### src/rtl/dual_issue_queue.sv
// Dual-entry instruction buffer between the two-wide fetch and decode stages.
// First-word fall-through read; slot B issues only when independent of slot A.
module dual_issue_queue #(
  parameter int DATA_WIDTH = 32,
  parameter int DEPTH      = 8
) (
  input  logic                    clk,
  input  logic                    rst,
  input  logic                    flush_i,
  input  logic                    stall_i,
  input  logic [1:0]              push_valid_i,
  input  logic [DATA_WIDTH-1:0]   InstrA_i,
  input  logic [DATA_WIDTH-1:0]   InstrB_i,
  input  logic [DATA_WIDTH-1:0]   PCA_i,
  input  logic [DATA_WIDTH-1:0]   PCB_i,
  output logic                    push_ready_o,
  output logic                    IssueA_valid_o,
  output logic                    IssueB_valid_o,
  output logic [DATA_WIDTH-1:0]   InstrA_o,
  output logic [DATA_WIDTH-1:0]   InstrB_o,
  output logic [DATA_WIDTH-1:0]   PCA_o,
  output logic [DATA_WIDTH-1:0]   PCB_o,
  output logic [$clog2(DEPTH):0]  count_o
);

  localparam int PTR_W = $clog2(DEPTH);
  localparam int CNT_W = PTR_W + 1;
  localparam logic [DATA_WIDTH-1:0] NOP = DATA_WIDTH'(32'h00000013);

  localparam logic [6:0] OP_BRANCH = 7'b1100011;
  localparam logic [6:0] OP_JAL    = 7'b1101111;
  localparam logic [6:0] OP_JALR   = 7'b1100111;
  localparam logic [6:0] OP_LOAD   = 7'b0000011;
  localparam logic [6:0] OP_STORE  = 7'b0100011;

  logic [DATA_WIDTH-1:0] instrMem [DEPTH];
  logic [DATA_WIDTH-1:0] pcMem    [DEPTH];

  logic [PTR_W-1:0] wrPtr;
  logic [PTR_W-1:0] rdPtr;
  logic [PTR_W-1:0] wrPtrNext;
  logic [PTR_W-1:0] rdPtrNext;
  logic [CNT_W-1:0] count;

  logic             pushReady;
  logic             pushA;
  logic             pushB;
  logic [CNT_W-1:0] pushCnt;
  logic [CNT_W-1:0] popCnt;

  logic [DATA_WIDTH-1:0] entryA;
  logic [DATA_WIDTH-1:0] entryB;
  logic [DATA_WIDTH-1:0] entryPcA;
  logic [DATA_WIDTH-1:0] entryPcB;

  logic [4:0] rdA;
  logic [4:0] rs1B;
  logic [4:0] rs2B;
  logic [6:0] opA;
  logic [6:0] opB;
  logic       rawHazard;
  logic       ctrlHazard;
  logic       memHazard;
  logic       pairHazard;

  logic issueA;
  logic issueB;

  // Push acceptance looks only at the registered count, so a same-cycle pop
  // never turns a full queue into an accepting one.
  assign pushReady = (count <= CNT_W'(DEPTH - 2));
  assign pushA     = pushReady & ~flush_i & push_valid_i[0];
  assign pushB     = pushReady & ~flush_i & push_valid_i[0] & push_valid_i[1];
  assign pushCnt   = CNT_W'(pushA) + CNT_W'(pushB);

  assign wrPtrNext = wrPtr + PTR_W'(1);
  assign rdPtrNext = rdPtr + PTR_W'(1);

  assign entryA   = instrMem[rdPtr];
  assign entryB   = instrMem[rdPtrNext];
  assign entryPcA = pcMem[rdPtr];
  assign entryPcB = pcMem[rdPtrNext];

  assign rdA  = entryA[11:7];
  assign rs1B = entryB[19:15];
  assign rs2B = entryB[24:20];
  assign opA  = entryA[6:0];
  assign opB  = entryB[6:0];

  // Register fields are compared for every opcode; false dependences only cost a cycle.
  assign rawHazard  = (rdA != 5'd0) && ((rdA == rs1B) || (rdA == rs2B));
  assign ctrlHazard = (opA == OP_BRANCH) || (opA == OP_JAL) || (opA == OP_JALR);
  assign memHazard  = ((opA == OP_LOAD) || (opA == OP_STORE)) &&
                      ((opB == OP_LOAD) || (opB == OP_STORE));
  assign pairHazard = rawHazard | ctrlHazard | memHazard;

  assign issueA = (count >= CNT_W'(1)) & ~flush_i;
  assign issueB = (count >= CNT_W'(2)) & ~flush_i & ~pairHazard;

  assign popCnt = (stall_i | flush_i) ? '0 : (CNT_W'(issueA) + CNT_W'(issueB));

  always_ff @(posedge clk or negedge rst) begin
    if (!rst) begin
      for (int i = 0; i < DEPTH; i++) begin
        instrMem[i] <= NOP;
        pcMem[i]    <= '0;
      end
    end else begin
      if (pushA) begin
        instrMem[wrPtr] <= InstrA_i;
        pcMem[wrPtr]    <= PCA_i;
      end
      if (pushB) begin
        instrMem[wrPtrNext] <= InstrB_i;
        pcMem[wrPtrNext]    <= PCB_i;
      end
    end
  end

  always_ff @(posedge clk or negedge rst) begin
    if (!rst) begin
      wrPtr <= '0;
      rdPtr <= '0;
      count <= '0;
    end else if (flush_i) begin
      wrPtr <= '0;
      rdPtr <= '0;
      count <= '0;
    end else begin
      wrPtr <= wrPtr + PTR_W'(pushCnt);
      rdPtr <= rdPtr + PTR_W'(popCnt);
      count <= count + pushCnt - popCnt;
    end
  end

  assign push_ready_o   = pushReady;
  assign IssueA_valid_o = issueA;
  assign IssueB_valid_o = issueB;
  assign InstrA_o       = issueA ? entryA : NOP;
  assign InstrB_o       = issueB ? entryB : NOP;
  assign PCA_o          = issueA ? entryPcA : '0;
  assign PCB_o          = issueB ? entryPcB : '0;
  assign count_o        = count;

endmodule

### config.mk
export PLATFORM = asap7
export DESIGN_NAME = dual_issue_queue
export DESIGN_NICKNAME = d
export VERILOG_FILES = /design/src/rtl/dual_issue_queue.sv
export SDC_FILE = /design/constraint.sdc
export NUM_CORES = 2
export LEC_CHECK = 0
export BUFFER_PORTS_ARGS = -buffer_cell BUFx2_ASAP7_75t_R
export CAP_MARGIN = 25
export CORE_ASPECT_RATIO = 0.9
export CORE_MARGIN = 1.2
export CORE_UTILIZATION = 55
export CORNER = BC
export DETAILED_ROUTE_END_ITERATION = 10
export GPL_TIMING_DRIVEN = 1
export PLACE_DENSITY = 0.81
export RECOVER_POWER = 50
export SLEW_MARGIN = 20
export SYNTH_ARGS = -nofsm -noshare
export SYNTH_HDL_FRONTEND = slang
export SYNTH_SLANG_ARGS = --single-unit
### constraint.sdc
# times in ps, capacitances in fF
create_clock -name clk -period 560 [get_ports clk]
set_input_delay 28 -clock clk [delete_from_list [all_inputs] [get_ports clk]]
set_output_delay 28 -clock clk [all_outputs]
set_load 5 [all_outputs]
**Word-level counts from Yosys, hierarchy flattened**

Index checks and enable logic that the tools add are counted.

- Bitwise operators: 15
- $add $sub $neg: 8
- Order comparisons: 9
- Mux-type cells: 32
- Eq/ne operators: 9
- Reduce and logical (&&, ||, !) cells: 10

Operator list:

| cell | number |
|---|---|
| 256-bit bitwise mux | 4 |
| 256-bit 2-to-1 mux | 4 |
| 32-bit 2-to-1 mux | 14 |
| 32-bit binary-select mux with 3-bit select | 4 |
| 32-bit demux with 3-bit select | 2 |
| 7-bit equality test (second input constant) | 3 |
| 4-bit greater-or-equal comparator (second input constant) | 4 |
| 3-bit NOT with 4-bit output | 4 |
| 7-bit by 2-bit equality test with 1-bit output (second input constant) | 2 |
| 7-bit by 6-bit equality test with 1-bit output (second input constant) | 2 |
| 5-bit equality test | 2 |
| 4-bit by 1-bit less-than comparator with 1-bit output (second input constant) | 2 |
| 3-bit by 1-bit adder with 3-bit output (second input constant) | 2 |
| 3-bit by 2-bit adder with 3-bit output | 2 |
| 1-bit bitwise AND | 6 |
| 3-bit 2-to-1 mux | 2 |
| 1-bit logical OR | 5 |
| 5-bit nonzero test | 1 |
| 1-bit by 1-bit adder with 2-bit output | 2 |
| 4-bit by 2-bit adder with 4-bit output | 1 |
| 4-bit by 1-bit greater-or-equal comparator with 1-bit output (second input constant) | 1 |
| 4-bit by 2-bit greater-or-equal comparator with 1-bit output (second input constant) | 1 |
| 4-bit by 3-bit less-or-equal comparator with 1-bit output (second input constant) | 1 |
| 1-bit logical AND | 4 |
| 5 further kinds | 8 |

- Logic and storage cells: 102
- Output and inout bits: 135
- Register bits: 522

**Logic depth before layout (Yosys ltp)**

- Word-level depth: 16
- Gate-level depth with buffers: 18
- Depth with buffers taken out: 14

**Worst setup path after synthesis**

No wires, ideal clock.

- Path type: reg2reg
- From: register rdPtr[1]
- To: register count[3] (netlist: count_o[3])
- Library setup time: 14.9 ps
- Slack: 102.5 ps
- Period minus slack after synthesis: 457.5 ps
- Stages on the path, launching flop included: 16
- Arrival time: 442.6 ps
- Buffers on the path: 1
- Path through: DFFASRHQNx1 BUFx6f OR3x1 OR2x2 OA211x2 OA211x2 XOR2x2 AND5x2 OAI21x1 NAND2x2 OR3x1 FAx1 FAx1 FAx1 MAJx2 NOR2x1

- Word-level cells in the longest chain between the ends: 16
- Elaborated cells between the ends (all ways): 34
- Classes of those cells: add/sub: 3; eq/ne: 9; mux: 8; bitwise: 6; reduce/logical: 8

RTL lines:

| item | line | RTL |
|---|---|---|
| start: declaration | 40 | `logic [PTR_W-1:0] rdPtr;` |
| start signal: assignment | 131 | `rdPtr <= rdPtr + PTR_W'(popCnt);` |
| 3-bit by 1-bit adder with 3-bit output | 77 | `assign rdPtrNext = rdPtr + PTR_W'(1);` |
| 3-bit NOT with 4-bit output (implied by the code) | 80 | `assign entryB = instrMem[rdPtrNext];` |
| 32-bit binary-select mux with 3-bit select | 80 |  |
| 32-bit 2-to-1 mux (implied by the code) (2 in series) | 80 |  |
| 5-bit equality test | 91 | `assign rawHazard = (rdA != 5'd0) && ((rdA == rs1B) \|\| (rdA == rs2B));` |
| 1-bit logical OR | 91 |  |
| 1-bit logical AND | 91 |  |
| 1-bit OR | 95 | `assign pairHazard = rawHazard \| ctrlHazard \| memHazard;` |
| 1-bit OR * | 95 |  |
| 1-bit NOT * | 98 | `assign issueB = (count >= CNT_W'(2)) & ~flush_i & ~pairHazard;` |
| 1-bit bitwise AND * | 98 |  |
| 1-bit by 1-bit adder with 2-bit output * | 100 | `assign popCnt = (stall_i \| flush_i) ? '0 : (CNT_W'(issueA) + CNT_W'(issueB));` |
| 2-bit 2-to-1 mux * | 100 |  |
| 4-bit by 2-bit subtractor with 4-bit output * | 132 | `count <= count + pushCnt - popCnt;` |
| 4-bit 2-to-1 mux * | 125 | `end else if (flush_i) begin` |
| end signal: assignment | 132 |  |
| end: declaration | 43 | `logic [CNT_W-1:0] count;` |

Every way passes the cells marked *; elsewhere a longest branch is shown, timed or not. The select of a mux whose other input is x is not followed.

**Final worst setup path**

- From: register rdPtr[2]
- To: output PCB_o[11]

- Word-level cells in the longest chain between the ends: 13
- Elaborated cells between the ends (all ways): 34
- Classes of those cells: add/sub: 1; eq/ne: 9; mux: 10; bitwise: 6; reduce/logical: 8

RTL lines:

| item | line | RTL |
|---|---|---|
| 3-bit by 1-bit adder with 3-bit output | 77 |  |
| 3-bit NOT with 4-bit output (implied by the code) | 80, 82 |  |
| 32-bit binary-select mux with 3-bit select | 80 |  |
| 32-bit 2-to-1 mux (implied by the code) (2 in series) | 80 |  |
| 5-bit equality test | 91 |  |
| 1-bit logical OR | 91 |  |
| 1-bit logical AND | 91 |  |
| 1-bit OR (2 in series) | 95 |  |
| 1-bit NOT | 98 |  |
| 1-bit bitwise AND | 98 |  |
| 32-bit 2-to-1 mux * | 142 | `assign PCB_o = issueB ? entryPcB : '0;` |
| end: declaration | 22 | `output logic [DATA_WIDTH-1:0] PCB_o,` |

Marked as above.

==> impl_results.md <==
- Status: finished with violations
- Failing checks: max-capacitance violations, max-slew violations, negative setup slack
- Horiz. Die Dim: 33.55 um
- Layout Skew: 12.51 ps
- Antenna viol nets, final: 0
- Synth warn: 1
- Period utilization: 1.081
- Rows: 103
- Fin worst setup slack: -45.63 ps
- Count of port buffers added during placement: 268
- Primary FF master, synth: DFFASRHQNx1
- Cell variety after synth: 43
- Initial DRC count: 2219
- Count leader, synth: DFFASRHQNx1
- Main combinational cell family by area after synthesis: compound AO/OA/AOI/OAI gates
- Post-synthesis compound-gate area fraction: 0.3352
- Switching Share: 0.3957
- Die area: 0.001021 mm2
- XOR/XNOR Fraction of Synth Area: 0.005342
- Max_cap viols: 2
- Antenna diodes: 0
- Cts bufs inserted: 28
- GPL Wtd Cong: 0.6163
- I/O Pins: 269
- Simple-gate share of the synthesized area: 0.1644
- M2 wire length: 4.033 mm
- P_leak: 295.5 nW
- CP Launch Type: flip-flop
- Clock group share of total power: 0.138
- Comb power frac: 0.559
- Slew Limit Fails: 105
- Final Instance Area: 569.2 um2
- Synthesized flop and latch total: 522
- Yosys top cell by area: DFFASRHQNx1
- DRC viols: 0
- P per Cell Area: 13840 mW/mm2
- Setup crit end kind: output pin
- Pint: 4.759 mW
- Worst slew pin tran: 363.3 ps
- Reg2Reg Setup Slack: 8 ps
- Starting Density: 0.5553
- Synth async-reset ratio: 1.000
- Clock Sinks: 522
- FILL cells: 4179
- Mapped cell area: 480.4 um2
- H-Tree Depth: 1
- CP Max Fanout: 93
- Layout area overhead: 18.49%
- CP max stage delay: 58 ps
- Die H: 30.44 um
- Tot Pwr: 7.875 mW
- CTS tree: done
- Psw: 3.116 mW
- Slowest CP cell: BUFx4f
- Synthesized area per cell: 0.1466 um2
- Routed length per instance: 3.457 um
- Max-slew headroom: -0.1353
- Root buf cell: BUFx8
- Worst path arrival time: 578 ps
- Syn Inst Count: 3277
- Post-route minimum period: 605.6 ps
- Synth top area cells: DFFASRHQNx1 (41%), AO221x1 (11%), AO222x2 (6.9%)
- Core Area: 865.0 um2
- Clk Latency, worst-skew pair: 83 ps
- Vias per cell: 9.325
- Final hold violations: 0
- Routed wl M3: 7.681 mm
- Post-synth top area share: 0.4119
- CP bufs+invs: 5
- Max frequency: 1651 MHz
- Req. time, crit path: 532 ps
- Synth cell count leaders: DFFASRHQNx1 (522), AO221x1 (350), NOR2x1 (336)
- Flop pwr share: 0.303
- Drt pass-1 iters: 6
- WL M4: 3.885 mm
- Hpwl dp: 9.194 mm
- Cell Chain, Critical Path: BUFx8 > BUFx4f > AO221x1 > AOI21x1 > XNOR2x2 > AND5x2 > OAI21x1 > NAND2x2 > BUFx6f > CKINVDCx8 > OA211x2 > BUFx2
- First-pass GRT wire length: 23.16 mm
- Worst VDD drop: 6213 uV
- Kind of cell adding the most delay to the critical path: buffers and inverters
- WL final: 16.24 mm
- Setup Viol. Count Final: 43
- Clk slew on worst S/H paths: 18 ps
- Share of synthesized cell area in full adder, half adder and majority cells: 0.001973
- Kind of critical path: flip-flop to output pin
- Layout cell share with drive strength beyond 1: 0.3914
- Maximum number of pins on one net before global-route repair: 119
- Total Routing Usage GR: 0.1826
- Placement Cell Area: 512.7 um2
- Post-synthesis sequential area ratio: 0.4119
- Number of global-route vias before repair: 37505
- Path category of the worst min-delay check: input pin to flip-flop
- Via Count: 43807
- Worst-case clock buffer depth: 3
- GRT overflow: 0
- Net count reported at finish: 4558
==> per-stage QoR <==
step | setup slack (ps) | hold WS (ps) | util | TNS [ps] | std cells
2_1_floorplan | 102.5 | 2.208 | - | 0 | 3798
3_3_place_gp | 33.83 | 39.48 | 0.5928 | 0 | 4051
3_5_place_dp | 29.26 | 39.74 | 0.5928 | 0 | 4051
4_1_cts | 0.1456 | 0.03569 | 0.6568 | 0 | 4690
5_1_grt | -27.86 | 0.1419 | 0.6580 | -443.4 | 4698
6_report | -45.63 | 2.281 | 0.6580 | -1032 | 4698
==> registers in the layout, summed over array words and instances, names as in the netlist <==
name,flops
wrPtr,3
count_o,4
instrMem,256
pcMem,256
rdPtr,3
==> worst reg2reg max path: stages, from the launching register on <==
cell and delay (ps):
DFFASRHQNx1 53, BUFx8 40, BUFx4f 118, AO221x1 36
AOI21x1 15, XNOR2x2 28, AND5x2 17, OAI21x1 26
NAND2x2 12, OR3x1 35, FAx1 55, FAx1 35
FAx1 45, NOR2x1 11, BUFx2 14
==> logic make-up (layout without fill, tap and decap cells) <==
logic type | after synthesis | after routing
buf+inv | 644 | 1286
compound gates | 1196 | 1196
fa+ha+maj | 5 | 5
xor+xnor | 16 | 16
other cells | 1 | 522
flops | 522 | 522
simple gates | 893 | 893
==> worst paths after layout <==
path,startpoint,end,depth (start not counted)
max in group asynchronous,rst,pcMem[51],6
setup / recovery,rdPtr[2],PCB_o[11],12
hold reg to reg,instrMem[31],instrMem[31],1
setup reg to reg,rdPtr[2],count_o[2],14
min in group asynchronous,rst,instrMem[196],5
hold / removal,InstrA_i[22],instrMem[182],4
==> layer usage <==
layer | track usage | share of wire | vias to the layer above
M1 | - | - | 14079
M2 | 0.4145 | 0.25 | 22616
M3 | 0.3669 | 0.47 | 6339
M4 | 0.08047 | 0.24 | 734
M5 | 0.03600 | 0.037 | 33
M6 | 0.0007266 | 0.0018 | 6
M7 | 0.0005976 | 0.00043 | -
==> repair_timing <==
item / CTS / global route
cloned: 0 / 1
endpoints found under the hold margin: 604 / 0
pin swaps: 0 / 11
endpoints found under the setup margin: 43 / 26
hold buffers: 588 / 0
setup buffers: 1 / 3
==> power by group through the flow <==
stage | Clock [mW] | Sequential, mW | Combinational (mW)
global placement | 0 | 2.40 | 3.96
floorplan | 0 | 2.33 | 3.40
global route | 1.11 | 2.40 | 4.51
detailed placement | 0 | 2.39 | 3.99
CTS | 1.07 | 2.37 | 4.29
finish | 1.09 | 2.39 | 4.40
==> cell type report <==
cell class              instances  area (um2)  area share
repair buffers                937       71.81      0.1262
multi-input cells            2110       243.9      0.4286
flip-flops and latches        522       197.9      0.3477
inverters                     299       13.49     0.02369
clock inverters                 4      0.3645   0.0006404
well taps                     258       7.523     0.01322
tie cells                     522       22.83     0.04011
clock buffers                  46       11.36     0.01995
==> cell usage in the layout (no fill, tap or decap), drive strengths merged, types with 33 or more instances in the layout <==
cell,n
AND2,148
AND3,74
AO21,158
AO221,350
AO222,190
AOI211,41
BUF,983
DFFASRHQN,522
INV,302
NAND2,197
NOR2,336
OA21,55
OA211,253
OAI21,33
OAI22,36
OR3,98
TIEHI,522
Note: power is estimated with default switching activity, not from simulation.
